**src/rtl/lif_scan_scheduler_if.sv**
```systemverilog
// Request/response/result bundle between the LIF scan scheduler and the
// TPPE array. The scheduler is the master; the upstream/consumer side is the slave.
interface lif_scan_scheduler_if #(
  parameter int VMEM_W = 16,
  parameter int IDX_W  = 3
);
  logic              req_valid;
  logic              req_ready;
  logic [IDX_W-1:0]  req_idx;
  logic              resp_valid;
  logic [VMEM_W-1:0] resp_fast_sum;
  logic [VMEM_W-1:0] resp_corr;
  logic              out_valid;
  logic [IDX_W-1:0]  out_idx;
  logic [VMEM_W-1:0] out_vmem;
  logic              out_spike;

  modport master (
    output req_valid, req_idx, out_valid, out_idx, out_vmem, out_spike,
    input  req_ready, resp_valid, resp_fast_sum, resp_corr
  );

  modport slave (
    input  req_valid, req_idx, out_valid, out_idx, out_vmem, out_spike,
    output req_ready, resp_valid, resp_fast_sum, resp_corr
  );
endinterface

```
**src/rtl/lif_scan_scheduler.sv**
```systemverilog
// Time-multiplexed LIF update controller: one shared leak/clamp/fire datapath
// walks every neuron in index order per timestep, keeping membrane potentials
// in a small register file (needs a single-cycle clear, so no block RAM).
module lif_scan_scheduler #(
  parameter int VMEM_W   = 16,
  parameter int N_NEURON = 8,
  parameter int IDX_W    = 3
) (
  input  logic                  clk,
  input  logic                  rst_n,
  input  logic                  start,
  input  logic                  clear_all,
  input  logic [VMEM_W-1:0]     leak,
  input  logic [VMEM_W-1:0]     threshold,
  lif_scan_scheduler_if.master  bus,
  output logic                  busy,
  output logic                  done
);

  typedef enum logic [2:0] {S_IDLE, S_REQ, S_WAIT, S_UPDATE, S_DONE} state_t;

  localparam int SW = VMEM_W + 2;

  state_t            state_reg, state_next;
  logic [IDX_W-1:0]  idx_reg, idx_next;
  logic [VMEM_W-1:0] leak_reg, thr_reg, fsum_reg, corr_reg;
  logic [VMEM_W-1:0] vmem_word [N_NEURON];
  logic [VMEM_W-1:0] out_vmem_reg;
  logic [IDX_W-1:0]  out_idx_reg;
  logic              out_valid_reg, out_spike_reg, done_reg;

  logic              idle_free, start_acc, clear_acc, cap, upd, last;
  logic [VMEM_W-1:0] vmem_cur, result, store_val;
  logic [SW-1:0]     sum_s;
  logic              fire;

  // done is registered, so the scan is still "busy" for the cycle it is shown
  assign idle_free = (state_reg == S_IDLE) && !done_reg;
  assign start_acc = idle_free && start;
  assign clear_acc = idle_free && !start && clear_all;
  assign cap       = (state_reg == S_WAIT) && bus.resp_valid;
  assign upd       = (state_reg == S_UPDATE);
  assign last      = (idx_reg == IDX_W'(N_NEURON - 1));

  assign busy          = (state_reg != S_IDLE) || done_reg;
  assign done          = done_reg;
  assign bus.req_idx   = idx_reg;
  assign bus.out_valid = out_valid_reg;
  assign bus.out_idx   = out_idx_reg;
  assign bus.out_vmem  = out_vmem_reg;
  assign bus.out_spike = out_spike_reg;

  // State and scan index register
  always_ff @(posedge clk or negedge rst_n) begin
    if (!rst_n) begin
      state_reg <= S_IDLE;
      idx_reg   <= '0;
    end else begin
      state_reg <= state_next;
      idx_reg   <= idx_next;
    end
  end

  // Next-state, index advance and request strobe
  always_comb begin
    state_next    = state_reg;
    idx_next      = idx_reg;
    bus.req_valid = 1'b0;
    unique case (state_reg)
      S_IDLE: begin
        if (start_acc) begin
          state_next = S_REQ;
          idx_next   = '0;
        end
      end
      S_REQ: begin
        bus.req_valid = 1'b1;
        if (bus.req_ready) state_next = S_WAIT;
      end
      S_WAIT: begin
        if (bus.resp_valid) state_next = S_UPDATE;
      end
      S_UPDATE: begin
        if (last) begin
          state_next = S_DONE;
        end else begin
          idx_next   = idx_reg + 1'b1;
          state_next = S_REQ;
        end
      end
      S_DONE:  state_next = S_IDLE;
      default: state_next = S_IDLE;
    endcase
  end

  // Update arithmetic: two guard bits give room for both overflow and a
  // negative result, so the top bit is the sign and the next one the overflow
  always_comb begin
    vmem_cur = vmem_word[idx_reg];
    sum_s    = {2'b00, vmem_cur} + {2'b00, fsum_reg}
             - {2'b00, leak_reg} - {2'b00, corr_reg};
    if (sum_s[SW-1])
      result = '0;
    else if (sum_s[SW-2])
      result = '1;
    else
      result = sum_s[VMEM_W-1:0];
    fire      = (thr_reg != '0) && (result >= thr_reg);
    store_val = fire ? '0 : result;
  end

  // Per-timestep parameters and per-neuron operand capture
  always_ff @(posedge clk or negedge rst_n) begin
    if (!rst_n) begin
      leak_reg <= '0;
      thr_reg  <= '0;
      fsum_reg <= '0;
      corr_reg <= '0;
    end else begin
      if (start_acc) begin
        leak_reg <= leak;
        thr_reg  <= threshold;
      end
      if (cap) begin
        fsum_reg <= bus.resp_fast_sum;
        corr_reg <= bus.resp_corr;
      end
    end
  end

  // Registered result strobe and end-of-scan pulse
  always_ff @(posedge clk or negedge rst_n) begin
    if (!rst_n) begin
      out_valid_reg <= 1'b0;
      out_spike_reg <= 1'b0;
      out_idx_reg   <= '0;
      out_vmem_reg  <= '0;
      done_reg      <= 1'b0;
    end else begin
      out_valid_reg <= upd;
      done_reg      <= (state_reg == S_DONE);
      if (upd) begin
        out_idx_reg   <= idx_reg;
        out_vmem_reg  <= result;
        out_spike_reg <= fire;
      end
    end
  end

  genvar gi;
  generate
    for (gi = 0; gi < N_NEURON; gi++) begin : g_vmem
      logic [VMEM_W-1:0] entry_reg;
      // One membrane potential: cleared by reset/clear_all, written when scanned
      always_ff @(posedge clk or negedge rst_n) begin
        if (!rst_n)
          entry_reg <= '0;
        else if (clear_acc)
          entry_reg <= '0;
        else if (upd && (idx_reg == IDX_W'(gi)))
          entry_reg <= store_val;
      end
      assign vmem_word[gi] = entry_reg;
    end
  endgenerate

endmodule

```
**src/flat_wrapper.sv**
```systemverilog
// flat-port wrapper written by rule: the top's interface ports become plain ports
module lif_scan_scheduler_flat 
#(
  parameter int VMEM_W   = 16,
  parameter int N_NEURON = 8,
  parameter int IDX_W    = 3
)
  (clk, rst_n, start, clear_all, leak, threshold, busy, done, bus_req_valid, bus_req_idx, bus_out_valid, bus_out_idx, bus_out_vmem, bus_out_spike, bus_req_ready, bus_resp_valid, bus_resp_fast_sum, bus_resp_corr);
  lif_scan_scheduler_if #(.VMEM_W(VMEM_W), .IDX_W(IDX_W)) bus_i ();
  input  logic clk;
  input  logic rst_n;
  input  logic start;
  input  logic clear_all;
  input  logic [VMEM_W-1:0] leak;
  input  logic [VMEM_W-1:0] threshold;
  output logic busy;
  output logic done;
  output wire logic [$bits(bus_i.req_valid)-1:0] bus_req_valid;
  output wire logic [$bits(bus_i.req_idx)-1:0] bus_req_idx;
  output wire logic [$bits(bus_i.out_valid)-1:0] bus_out_valid;
  output wire logic [$bits(bus_i.out_idx)-1:0] bus_out_idx;
  output wire logic [$bits(bus_i.out_vmem)-1:0] bus_out_vmem;
  output wire logic [$bits(bus_i.out_spike)-1:0] bus_out_spike;
  input wire logic [$bits(bus_i.req_ready)-1:0] bus_req_ready;
  input wire logic [$bits(bus_i.resp_valid)-1:0] bus_resp_valid;
  input wire logic [$bits(bus_i.resp_fast_sum)-1:0] bus_resp_fast_sum;
  input wire logic [$bits(bus_i.resp_corr)-1:0] bus_resp_corr;
  assign bus_req_valid = bus_i.req_valid;
  assign bus_req_idx = bus_i.req_idx;
  assign bus_out_valid = bus_i.out_valid;
  assign bus_out_idx = bus_i.out_idx;
  assign bus_out_vmem = bus_i.out_vmem;
  assign bus_out_spike = bus_i.out_spike;
  assign bus_i.req_ready = bus_req_ready;
  assign bus_i.resp_valid = bus_resp_valid;
  assign bus_i.resp_fast_sum = bus_resp_fast_sum;
  assign bus_i.resp_corr = bus_resp_corr;
  lif_scan_scheduler #(.VMEM_W(VMEM_W), .N_NEURON(N_NEURON), .IDX_W(IDX_W)) u_core (.clk(clk), .rst_n(rst_n), .start(start), .clear_all(clear_all), .leak(leak), .threshold(threshold), .bus(bus_i), .busy(busy), .done(done));
endmodule
```
**config.mk**
```make
export PLATFORM = ihp-sg13g2
export DESIGN_NAME = lif_scan_scheduler_flat
export DESIGN_NICKNAME = d
export VERILOG_FILES = /design/src/rtl/lif_scan_scheduler_if.sv /design/src/rtl/lif_scan_scheduler.sv /design/src/flat_wrapper.sv
export SDC_FILE = /design/constraint.sdc
export NUM_CORES = 1
export LEC_CHECK = 0
export ABC_CLOCK_PERIOD_IN_PS = 5600
export BUFFER_PORTS_ARGS = -buffer_cell sg13g2_buf_2
export CAP_MARGIN = 0
export CORE_MARGIN = 17
export CORE_UTILIZATION = 27
export CTS_CLUSTER_SIZE = 4
export DETAILED_ROUTE_END_ITERATION = 7
export PLACE_DENSITY = 0.51
export SETUP_SLACK_MARGIN = 0.2
export SYNTH_ARGS = -nofsm -noshare
export SYNTH_HDL_FRONTEND = slang
export SYNTH_SLANG_ARGS = --single-unit
```
**constraint.sdc**
```tcl
create_clock -name clk -period 5.6 [get_ports clk]
set_clock_uncertainty 0.1 [all_clocks]
set_input_delay 0.56 -clock clk [delete_from_list [all_inputs] [get_ports clk]]
set_output_delay 0.56 -clock clk [all_outputs]
set_load 0.05 [all_outputs]
```
Word level (Yosys, flattened, before mapping)
Index checks and enable logic that the tools add are counted.
{"block": "totals", "register_bits": 220, "input_bits": 70, "output_inout_bits": 27, "elab_cells": 104}
{"block": "classes", "addsub": 4, "order_cmp": 2, "eq_ne": 15, "muxes": 31, "bitwise_logic": 1, "reduce_logical": 32}
{"op": "16-bit 2-to-1 mux", "n": 21}
{"op": "16-bit binary-select mux with 3-bit select", "n": 1}
{"op": "18-bit by 16-bit subtractor with 18-bit output", "n": 2}
{"op": "3-bit 2-to-1 mux", "n": 6}
{"op": "2-bit nonzero test", "n": 9}
{"op": "16-bit by 16-bit adder with 17-bit output", "n": 1}
{"op": "16-bit greater-or-equal comparator", "n": 1}
{"op": "16-bit nonzero test", "n": 1}
{"op": "3-bit equality test (second input constant)", "n": 5}
{"op": "1-bit logical AND", "n": 14}
{"op": "3-bit by 2-bit equality test with 1-bit output (second input constant)", "n": 4}
{"op": "3-bit one-hot mux with 4 select lines", "n": 1}
{"op": "3-bit by 1-bit equality test with 1-bit output (second input constant)", "n": 2}
{"op": "3-bit logical NOT", "n": 2}
{"op": "2-bit inequality test (second input constant)", "n": 3}
{"op": "3-bit one-hot mux with 2 select lines", "n": 1}
{"op": "3-bit AND reduction", "n": 2}
{"op": "4-bit greater-or-equal comparator (second input constant)", "n": 1}
{"op": "3-bit NOT with 4-bit output", "n": 1}
{"op": "3-bit by 1-bit adder with 3-bit output (second input constant)", "n": 1}
{"op": "3-bit nonzero test", "n": 1}
{"op": "1-bit logical NOT", "n": 2}
{"op": "2-bit by 1-bit inequality test with 1-bit output (second input constant)", "n": 1}
{"op": "1-bit logical OR", "n": 1}
{"op": "1-bit 2-to-1 mux", "n": 1}

Depth between registers and ports, before layout
Gate-level depths: netlist of the first run.
{"block": "depth", "depth_word": 14, "ltp_mapped": 39, "depth_no_buf": 22}

Worst setup path after synthesis of the first run
Ideal clock, no wire load.
{"block": "synth_timing", "path_kind": "reg2reg", "from": "register u_core.idx_reg[1] (netlist: u_core.bus.req_idx[1])", "to": "register u_core.g_vmem[0].entry_reg[0]", "setup_time_ps": 121, "arrival_time_ps": 4162, "t_required_ps": 5379, "slack_ps": 1216, "path_stages_with_launch": 38, "path_buffers": 15, "synth_period_minus_slack_ps": 4384, "path_cell_list": "dfrbpq_1 -> buf_16 -> mux2_1 -> nor2b_1 -> nor4_2 -> buf_8 -> nand4_1 -> buf_4 -> and2_1 -> buf_8 -> a221oi_1 -> buf_2 -> o21ai_1 -> buf_4 -> buf_8 -> a221oi_1 -> nor3_1 -> xnor2_1 -> (+2 left out) -> buf_4 -> a21oi_2 -> a221oi_1 -> buf_4 -> and3_2 -> buf_4 -> nor2_2 -> buf_8 -> a21oi_2 -> buf_8 -> xor2_1 -> nor3_1 -> o21ai_1 -> a221oi_1 -> buf_8 -> buf_16 -> buf_16 -> o21ai_1"}
{"block": "synth_via", "elab_chain_len": 14, "elab_cells_between_ends": 17, "cone_classes": "3 x add/sub; 1 x order compare; 8 x mux; 1 x bitwise; 4 x reduce/logical"}
{"item": "start, declared", "line_no": "lif_scan_scheduler.sv:25", "text": "logic [IDX_W-1:0] idx_reg, idx_next;"}
{"item": "start signal, assigned", "line_no": "lif_scan_scheduler.sv:60", "text": "idx_reg <= idx_next;"}
{"item": "3-bit NOT with 4-bit output (implied by the code)", "line_no": "lif_scan_scheduler.sv:99", "text": "vmem_cur = vmem_word[idx_reg];"}
{"item": "16-bit binary-select mux with 3-bit select", "line_no": "lif_scan_scheduler.sv:99"}
{"item": "16-bit 2-to-1 mux (implied by the code) (2 in a row)", "line_no": "lif_scan_scheduler.sv:99"}
{"item": "16-bit by 16-bit adder with 17-bit output", "line_no": "lif_scan_scheduler.sv:100", "text": "sum_s = {2'b00, vmem_cur} + {2'b00, fsum_reg}"}
{"item": "18-bit by 16-bit subtractor with 18-bit output (2 in a row)", "line_no": "lif_scan_scheduler.sv:101", "text": "- {2'b00, leak_reg} - {2'b00, corr_reg};"}
{"item": "16-bit 2-to-1 mux", "line_no": "lif_scan_scheduler.sv:104", "text": "else if (sum_s[SW-2])"}
{"item": "16-bit 2-to-1 mux", "line_no": "lif_scan_scheduler.sv:102", "text": "if (sum_s[SW-1])"}
{"item": "16-bit greater-or-equal comparator", "line_no": "lif_scan_scheduler.sv:108", "text": "fire = (thr_reg != '0) && (result >= thr_reg);"}
{"item": "1-bit logical AND", "line_no": "lif_scan_scheduler.sv:108"}
{"item": "16-bit 2-to-1 mux", "line_no": "lif_scan_scheduler.sv:109", "text": "store_val = fire ? '0 : result;"}
{"item": "16-bit 2-to-1 mux", "line_no": "lif_scan_scheduler.sv:160", "text": "else if (upd && (idx_reg == IDX_W'(gi)))"}
{"item": "16-bit 2-to-1 mux", "line_no": "lif_scan_scheduler.sv:158", "text": "else if (clear_acc)"}
{"item": "end signal, assigned", "line_no": "lif_scan_scheduler.sv:161", "text": "entry_reg <= store_val;"}
{"item": "end, declared", "line_no": "lif_scan_scheduler.sv:153", "text": "logic [VMEM_W-1:0] entry_reg;"}
Several ways; a longest one is shown, not always the timed one. The select of a mux whose other input is x is not followed.
A chain may end at the register's enable or synchronous reset.

Worst setup path after layout of the first run
{"block": "layout_timing", "from": "register u_core.idx_reg[1] (netlist: u_core.bus.req_idx[1])", "to": "register u_core.g_vmem[1].entry_reg[0]"}
{"block": "layout_via", "elab_chain_len": 14, "elab_cells_between_ends": 17, "cone_classes": "3 x add/sub; 1 x order compare; 1 x eq/ne; 8 x mux; 1 x bitwise; 3 x reduce/logical"}
{"item": "3-bit NOT with 4-bit output (implied by the code)", "line_no": "lif_scan_scheduler.sv:99"}
{"item": "16-bit binary-select mux with 3-bit select", "line_no": "lif_scan_scheduler.sv:99"}
{"item": "16-bit 2-to-1 mux (implied by the code) (2 in a row)", "line_no": "lif_scan_scheduler.sv:99"}
{"item": "16-bit by 16-bit adder with 17-bit output", "line_no": "lif_scan_scheduler.sv:100"}
{"item": "18-bit by 16-bit subtractor with 18-bit output (2 in a row)", "line_no": "lif_scan_scheduler.sv:101"}
{"item": "16-bit 2-to-1 mux", "line_no": "lif_scan_scheduler.sv:104"}
{"item": "16-bit 2-to-1 mux", "line_no": "lif_scan_scheduler.sv:102"}
{"item": "16-bit greater-or-equal comparator", "line_no": "lif_scan_scheduler.sv:108"}
{"item": "1-bit logical AND", "line_no": "lif_scan_scheduler.sv:108"}
{"item": "16-bit 2-to-1 mux", "line_no": "lif_scan_scheduler.sv:109"}
{"item": "16-bit 2-to-1 mux", "line_no": "lif_scan_scheduler.sv:160"}
{"item": "16-bit 2-to-1 mux", "line_no": "lif_scan_scheduler.sv:158"}
{"item": "end signal, assigned", "line_no": "lif_scan_scheduler.sv:161"}
{"item": "end, declared", "line_no": "lif_scan_scheduler.sv:153"}
Several ways; a longest one is shown, not always the timed one. The select of a mux whose other input is x is not followed.

==> flow_metrics.py, run 1 <==
metrics = {
    "timing": {
        "drv_slew": 0,
        "setup_viol": 0,
        "rsz0062_at_grt": "no",
        "slew_headroom_pct": 54.7,
        "layout_min_cycle_time_ps": 5030,
        "worstMarginPinSlew_ps": 1140,
        "drv_fanout": 0,
        "final-hold-violation-count": 0,
        "timing.fmax_ghz": 0.199,
        "layout_worst_path_cycle_share_pct": 89.9,
    },
    "routing": {
        "first_iter_violations": 758,
        "antenna_left": 0,
        "wl_per_cell_um": 34.7,
        "wl_metal4_mm": 1.66,
        "dr.pass1.iters": 6,
        "num_vias": 12538,
        "viasPerCell": 6.70,
        "drc": 0,
        "routed_wl_mm": 65.0,
        "routed-wl-metal3_mm": 31.6,
        "wl_metal2_mm": 31.7,
    },
    "global_routing": {
        "grt_pass1_vias": 12742,
        "antenna_found_initial": 0,
        "grt_max_degree": 9,
        "gr-usage-all-layers_pct": 6.86,
        "overflow": 0,
        "grt_pass1_wl_mm": 95.4,
    },
    "worst_setup_path": {
        "path_common_cell": "o21ai_1",
        "critPathMaxStageDelay_ps": 270,
        "endpoint_kind": "flop",
        "crit_start": "u_core.bus.req_idx[1]$_DFFE_PN0P_",
        "cp_top_family": "compound AO/OA/AOI/OAI gates",
        "crit_path_top_delay_cell": "mux4_1",
        "cp_max_fo": 8,
        "crit_buf_inv": 10,
        "worstPathArrival_ps": 5080,
        "required_ps": 5650,
        "timing.rr.start": "u_core.bus.req_idx[1]$_DFFE_PN0P_",
        "worstSetupPathType": "flop to flop",
        "start_kind": "flop",
    },
    "hold_path": {
        "min_path_type": "flop to flop",
        "hold_start": "u_core.g_vmem[0].entry_reg[9]$_DFFE_PN0P_",
    },
    "logic_synthesis": {
        "yosys-top-cells-area": "dfrbpq_1 40%, nand2_1 8.9%, mux2_1 7.2%",
        "avgSynthCellArea_sq_um": 15.7,
        "synth-main-ff-cell": "dfrbpq_1",
        "synth-seq-cells": 220,
        "netlist-cell-type-count": 40,
        "ys_seq_area_share_pct": 40.4,
        "synth.cell_area_sq_um": 26700,
        "synth_top_cell_by_area": "dfrbpq_1",
        "synth_nets": 1769,
        "synthesis.instances": 1699,
        "synth_top_area_share_pct": 40.4,
        "synth_warnings": 1,
    },
    "floorplanning": {
        "ioPinCount": 97,
        "die_x_um": 348,
        "die_area_sq_um": 121000,
        "coreArea_sq_um": 97200,
        "nWellTaps": 0,
        "row_count": 82,
        "die_h_um": 348,
        "start_util_pct": 27.4,
    },
    "placement": {
        "dpl.cell_count": 1770,
        "dpl.hpwl_mm": 50.5,
        "gp_congestion": 0.470,
        "portBuffers": 96,
    },
    "clocking": {
        "cts_buffers": 64,
        "clk-insertion-delay-late_ps": 280,
        "cts-root-buf": "buf_16",
        "clock_sinks": 220,
        "cts_tree": "done",
        "clk_pin_slew_ps": 20,
        "cts.path.max_buffers": 3,
        "htree_levels": 3,
    },
    "final_layout": {
        "regArea_sq_um": 10800,
        "drive_above_1_share_pct": 12.3,
        "fin_cells": 1872,
        "fill_cells": 6429,
        "largest_reg_flops": 128,
        "multi_input_area_sq_um": 13100,
        "final_cell_mix": "327 x nand2_1, 220 x dfrbpq_1, 211 x o21ai_1",
        "layout.nets": 1943,
        "final_common_cell": "nand2_1",
        "diodes": 0,
        "area_growth_pct": 11.3,
    },
    "flow_run": {
        "drv_cap": 0,
    },
    "outcome": {
        "status": "completed",
    },
}
==> Yosys cell counts, types with 28 or more instances <==
library cell  count
a21o_1           33
a21oi_1          41
a221oi_1         29
and2_1           34
buf_1           125
buf_2            28
dfrbpq_1        220
inv_1            43
mux2_1          106
nand2_1         327
nand2b_1         31
nand3_1          40
nor2_1           84
nor3_1           37
o21ai_1         211
xnor2_1          49
==> per-layer routing <==
layer,share of wire (%),global-route usage (%)
Metal3,49,12.2
Metal2,49,15.5
Metal5,0.0062,0
Metal4,2.6,0.0208
==> cell type report <==
type | instances | area share (%)
Clock buffer | 65 | 9.94
Inverter | 45 | 0.838
Multi-Input combinational cell | 1226 | 44.2
Sequential cell | 220 | 36.3
Timing Repair Buffer | 316 | 8.72
==> repair_timing <==
| item | CTS | global route |
|---|---|---|
| pin swaps | 4 | 22 |
| setup buffers | 9 | 28 |
| gates resized for setup | 2 | 25 |
| hold endpoints to repair | 0 | 0 |
| hold buffers | 0 | 0 |
| endpoints found under the setup margin | 127 | 127 |
==> worst register-to-register path: cells and delay by family, from the launching register on <==
family	cells	stage delay, ps
compound gates	11	1350
buf+inv	10	1310
simple gates	8	1240
mux	3	650
flops	1	250
==> worst paths after layout <==
path | slack [ps] | cells after the start | end
worst max-delay path | 570 | 32 | u_core.g_vmem[1].entry_reg[0]$_DFFE_PN0P_
worst min-delay path | 180 | 2 | u_core.g_vmem[0].entry_reg[9]$_DFFE_PN0P_
worst max register to register | 570 | 32 | u_core.g_vmem[1].entry_reg[0]$_DFFE_PN0P_
worst min register to register | 180 | 2 | u_core.g_vmem[0].entry_reg[9]$_DFFE_PN0P_
max in group asynchronous | 3630 | 6 | u_core.g_vmem[2].entry_reg[0]$_DFFE_PN0P_
min in group asynchronous | 450 | 1 | u_core.bus.out_vmem[14]$_DFFE_PN0P_
==> cells by family (layout without fill, tap and decap cells) <==
group | after synthesis | after routing | synth area share, %
compound gates | 332 | 332 | 12.5
xor+xnor | 73 | 73 | 3.98
mux | 129 | 129 | 10.5
buf+inv | 253 | 426 | 10.5
simple gates | 692 | 692 | 22.1
flops | 220 | 220 | 40.4
==> per-stage QoR <==
step	utilization [%]	instance area, sq um	hold slack (ps)	setup TNS [ps]	setup WS (ps)
2_1_floorplan	-	26700	162	0	1220
4_1_cts	30.2	29400	181	0	295
6_report	30.5	29700	179	0	568
5_1_grt	30.5	29700	194	0	179
3_3_place_gp	27.1	26300	171	-2890	-67.3
3_5_place_dp	27.1	26300	177	-2980	-76.2
Power of run 1 is not shown: default switching activity piles up to over one toggle a cycle in this logic, so the estimate is an artifact.
==> inputs of run 2 (changes only) <==
CORE_UTILIZATION = 49   (was 27)
PLACE_DENSITY = 0.77   (was 0.51)
==> run 2 against run 1 <==
Net effect:
- die area is 41% lower
- via count increased by 2.5%
- non-clock buffer count shrank 13
- sequential cell count unchanged
- routed wire length decreased by 12%
- global-route usage increased by 3.3 points
- clock-buffer cell count is the same
- critical endpoint is now u_core.g_vmem[7].entry_reg[8]$_DFFE_PN0P_
- highest routed layer unchanged
==> flow_metrics.py, run 2 (synthesized netlist as in run 1, its figures left out) <==
metrics = {
    "floorplanning": {
        "die_x_um": 267,
        "row_count": 61,
        "ioPinCount": 97,
        "coreArea_sq_um": 53700,
        "die_h_um": 267,
        "nWellTaps": 0,
        "die_area_sq_um": 71400,
        "start_util_pct": 49.7,
    },
    "clocking": {
        "cts.path.max_buffers": 3,
        "htree_levels": 3,
        "cts_buffers": 64,
        "cts_tree": "done",
        "clock_sinks": 220,
        "clk-insertion-delay-late_ps": 330,
        "cts_hold_buf": 0,
        "clk_pin_slew_ps": 20,
        "cts-root-buf": "buf_8",
    },
    "global_routing": {
        "antenna_found_initial": 0,
        "grt_pass1_vias": 12336,
        "grt_pass1_wl_mm": 86.6,
        "grt_max_degree": 9,
        "overflow": 0,
        "gr-usage-all-layers_pct": 10.1,
    },
    "worst_setup_path": {
        "worstSetupPathType": "flop to flop",
        "crit_buf_inv": 8,
        "worstPathArrival_ps": 5320,
        "critPathMaxStageDelay_ps": 360,
        "required_ps": 5700,
        "cp_top_family": "compound AO/OA/AOI/OAI gates",
        "endpoint_kind": "flop",
        "path_common_cell": "o21ai_1",
        "cp_max_fo": 8,
        "crit_path_top_delay_cell": "a221oi_1",
        "start_kind": "flop",
    },
    "final_layout": {
        "area_growth_pct": 10.3,
        "largest_reg_flops": 128,
        "layout.nets": 1930,
        "final_common_cell": "nand2_1",
        "final_cell_mix": "327 x nand2_1, 220 x dfrbpq_1, 211 x o21ai_1",
        "fill_cells": 2875,
        "drive_above_1_share_pct": 12.1,
        "diodes": 0,
    },
    "timing": {
        "tns_ps": 0,
        "final-hold-violation-count": 0,
        "slew_headroom_pct": 64.6,
        "rsz0062_at_grt": "no",
        "timing.fmax_ghz": 0.192,
        "drv_fanout": 0,
        "setup_viol": 0,
        "layout_worst_path_cycle_share_pct": 93.2,
        "layout_min_cycle_time_ps": 5220,
        "worstMarginPinSlew_ps": 888,
        "drv_slew": 0,
    },
    "flow_run": {
        "drv_cap": 0,
    },
    "routing": {
        "viasPerCell": 6.91,
        "routed_wl_mm": 57.4,
        "num_vias": 12848,
        "wl_per_cell_um": 30.9,
        "dr.pass1.iters": 5,
        "antenna_left": 0,
        "first_iter_violations": 977,
        "drc": 0,
    },
    "placement": {
        "dpl.hpwl_mm": 43.6,
        "portBuffers": 96,
        "gp_congestion": 0.487,
    },
    "hold_path": {
        "min_path_type": "flop to flop",
    },
    "outcome": {
        "status": "completed",
    },
}
[run 2: cell count changes in the layout (fill, tap and decap cells not counted), sizes merged]
| cell | previous run | this run |
|---|---|---|
| buf | 381 | 368 |
[run 2: area by class of cell]
cell class	instances	area, sq um	share of cell area (%)
Clock buffer	65	2750	9.36
Timing Repair Buffer	303	2490	8.49
Multi-Input combinational cell	1226	13100	44.6
Inverter	45	249	0.846
Sequential cell	220	10800	36.7
[run 2: metal layers]
layer	wire length, um	track usage [%]
Metal2	28400	25.0
Metal4	3440	0.511
Metal3	25400	16.0
Metal5	166	0
[run 2: through the flow]
stage	util (%)	area (sq um)	hold WS [ps]	setup slack, ps	instances
2_1_floorplan	-	26700	162	1220	1699
3_3_place_gp	48.9	26300	171	370	1758
3_5_place_dp	48.9	26300	175	128	1758
4_1_cts	54.1	29000	182	230	1826
5_1_grt	54.8	29400	192	120	1859
6_report	54.8	29400	181	381	1859
[run 2: worst paths after layout]
| path | startpoint | end | slack (ps) | cells after the start |
|---|---|---|---|---|
| setup / recovery | u_core.bus.req_idx[1]$_DFFE_PN0P_ | u_core.g_vmem[7].entry_reg[8]$_DFFE_PN0P_ | 380 | 30 |
| hold / removal | u_core.g_vmem[2].entry_reg[11]$_DFFE_PN0P_ | u_core.g_vmem[2].entry_reg[11]$_DFFE_PN0P_ | 180 | 2 |
| setup reg to reg | u_core.bus.req_idx[1]$_DFFE_PN0P_ | u_core.g_vmem[7].entry_reg[8]$_DFFE_PN0P_ | 380 | 30 |
| hold reg to reg | u_core.g_vmem[2].entry_reg[11]$_DFFE_PN0P_ | u_core.g_vmem[2].entry_reg[11]$_DFFE_PN0P_ | 180 | 2 |
| max in group asynchronous | rst_n | u_core.leak_reg[14]$_DFFE_PN0P_ | 3620 | 7 |
| min in group asynchronous | rst_n | u_core.bus.out_vmem[13]$_DFFE_PN0P_ | 540 | 2 |
[run 2: repair_timing]
| item | CTS | global route |
|---|---|---|
| gates resized for setup | 1 | 25 |
| hold endpoints to repair | 0 | 0 |
| pin swaps | 2 | 20 |
| setup buffers | 3 | 33 |
| endpoints found under the setup margin | 74 | 127 |
[run 2: worst min-delay path, stage by stage (launching register included)]
cell and delay (ps):
dfrbpq_1 170, nand2_1 40, o21ai_1 40
Power of run 2 is left out for the same reason.
==> inputs of run 3 (changes only) <==
ABC_AREA = 1   (was not set)
ABC_CLOCK_PERIOD_IN_PS = 4600   (was 5600)
PLACE_DENSITY = 0.8   (was 0.77)
clock period = 4.6 ns   (was 5.6 ns; I/O delays follow)
==> run 3 against run 2 <==
Net effect:
- global-route usage grew 0.49 points
- sequential share of layout area is 2.7 points higher
- via count decreased by 8.0%
- core utilization rose by 5.2 points
- non-clock buffer count up 15
- die area down 13%
- design area shrank 6.9%
- critical path depth up 14
- clock-buffer cell count is the same
- synthesized cell count is 12% lower
- worst hold slack better by 8.7 ps
- critical endpoint is now u_core.g_vmem[5].entry_reg[0]$_DFFE_PN0P_
==> flow_metrics.py, run 3 <==
metrics = {
    "timing": {
        "holdWs_ps": 189,
        "layout_worst_path_cycle_share_pct": 99.3,
        "final-hold-violation-count": 0,
        "layout_min_cycle_time_ps": 4570,
        "drv_slew": 0,
        "timing.fmax_ghz": 0.219,
        "rsz0062_at_grt": "yes",
        "drv_fanout": 0,
        "slew_headroom_pct": 79.5,
        "setup_viol": 0,
        "worstMarginPinSlew_ps": 514,
        "tns_ps": 0,
    },
    "floorplanning": {
        "die_h_um": 250,
        "die_area_sq_um": 62500,
        "die_x_um": 250,
        "row_count": 56,
        "coreArea_sq_um": 45600,
        "ioPinCount": 97,
        "start_util_pct": 50.1,
        "nWellTaps": 0,
    },
    "clocking": {
        "cts.path.max_buffers": 3,
        "cts_tree": "done",
        "clk-insertion-delay-late_ps": 330,
        "cts_buffers": 64,
        "cts-root-buf": "buf_8",
        "cts_hold_buf": 0,
        "clk_pin_slew_ps": 20,
        "clock_sinks": 220,
        "htree_levels": 3,
    },
    "worst_setup_path": {
        "required_ps": 4700,
        "endpoint_kind": "flop",
        "critPathMaxStageDelay_ps": 240,
        "start_kind": "flop",
        "path_common_cell": "nand2_1",
        "worstPathArrival_ps": 4670,
        "worstSetupPathType": "flop to flop",
        "cp_max_fo": 8,
        "crit_path_top_delay_cell": "dfrbpq_2",
    },
    "routing": {
        "viasPerCell": 6.56,
        "num_vias": 11815,
        "wl_per_cell_um": 28.9,
        "dr.pass1.iters": 5,
        "drc": 0,
        "first_iter_violations": 825,
        "routed_wl_mm": 52.0,
        "antenna_left": 0,
    },
    "final_layout": {
        "diodes": 0,
        "final_common_cell": "nand2_1",
        "largest_reg_flops": 128,
        "final_cell_mix": "347 x nand2_1, 218 x dfrbpq_1, 212 x nand3_1",
        "layout.nets": 1871,
        "drive_above_1_share_pct": 20.6,
        "area_growth_pct": 19.7,
        "final_area_sq_um": 27400,
        "utilization_pct": 60.0,
    },
    "hold_path": {
        "min_path_type": "flop to flop",
    },
    "logic_synthesis": {
        "synth_top_cell_by_area": "dfrbpq_1",
        "synth-main-ff-cell": "dfrbpq_1",
        "synth.cell_area_sq_um": 22800,
        "ys_seq_area_share_pct": 47.2,
        "avgSynthCellArea_sq_um": 15.3,
        "netlist_top_cells_count": "358 x nand2_1, 220 x dfrbpq_1, 212 x nand3_1",
        "netlist-cell-type-count": 39,
        "yosysMostFrequentCell": "nand2_1",
        "synthesis.instances": 1491,
        "synth_top_area_share_pct": 47.2,
        "synth_warnings": 1,
        "synth-seq-cells": 220,
        "yosys-top-cells-area": "dfrbpq_1 47%, nand2_1 11%, nand3_1 8.4%",
        "synth_nets": 1561,
    },
    "global_routing": {
        "gr-usage-all-layers_pct": 10.6,
        "antenna_found_initial": 0,
        "grt_pass1_vias": 11540,
        "grt_max_degree": 9,
        "grt_pass1_wl_mm": 78.5,
        "overflow": 0,
    },
    "flow_run": {
        "drv_cap": 0,
    },
    "placement": {
        "portBuffers": 96,
        "dpl.hpwl_mm": 37.9,
        "post_dp_cell_area_sq_um": 23700,
        "gp_congestion": 0.506,
    },
    "outcome": {
        "status": "completed",
    },
}
==> run 3: worst max-delay path, delay by kind of cell, from the launching register on <==
kind | cells | cell delay [ps]
AO/OA/AOI/OAI | 4 | 440
XOR/XNOR | 1 | 200
AND/OR/NAND/NOR | 31 | 2720
buffers and inverters | 8 | 730
flip-flops | 1 | 240
==> run 3: metal layers <==
metal   wire length (um)  global-route usage, %  up-vias
Metal5               328                  0.201        -
Metal4              2870                  0.507       20
Metal3             23200                   17.8      527
Metal2             25600                   24.7     5567
Metal1                 -                      -     5701
==> run 3: kinds of logic (layout without fill, tap and decap cells) <==
group | count (synthesis) | after routing | share of synthesized area [%]
AOI/OAI and AO/OA | 168 | 168 | 7.35
and+or+nand+nor | 856 | 856 | 31.8
DFF | 220 | 220 | 47.2
buffers and inverters | 164 | 473 | 7.79
muxes | 37 | 37 | 2.94
xor gates and xnor gates | 46 | 46 | 2.92
==> run 3: worst paths after layout <==
kind	end	cells after the start	slack [ps]	startpoint
min in group asynchronous	u_core.g_vmem[3].entry_reg[0]$_DFFE_PN0P_	1	260	rst_n
hold reg to reg	u_core.bus.out_idx[0]$_DFFE_PN0P_	2	190	u_core.bus.out_idx[0]$_DFFE_PN0P_
max in group asynchronous	u_core.g_vmem[5].entry_reg[8]$_DFFE_PN0P_	5	3030	rst_n
setup reg to reg	u_core.g_vmem[5].entry_reg[0]$_DFFE_PN0P_	44	30	u_core.bus.req_idx[1]$_DFFE_PN0P_
setup / recovery	u_core.g_vmem[5].entry_reg[0]$_DFFE_PN0P_	44	30	u_core.bus.req_idx[1]$_DFFE_PN0P_
hold / removal	u_core.bus.out_idx[0]$_DFFE_PN0P_	2	190	u_core.bus.out_idx[0]$_DFFE_PN0P_
==> run 3: stage by stage <==
step | instances | worst slack [ps]
after floorplan | 1491 | 603
after global placement | 1681 | 77.8
after global routing | 1800 | -325
after CTS | 1760 | 217
final | 1800 | 32.5
after detailed placement | 1681 | -54.0
==> run 3: final cells by class <==
cell class	instances	area [sq um]
clock buffers	65	2750
fillers	2276	18300
inverters	90	530
multi-input cells	1107	10400
flip-flops and latches	220	10800
repair buffers	318	2930
==> run 3: repair_timing <==
action	4_1_cts	5_1_grt
endpoints found under the setup margin	129	129
setup buffers	14	40
pin swaps	8	33
gates resized for setup	33	50
cloned	0	0
Power of run 3 is left out for the same reason.
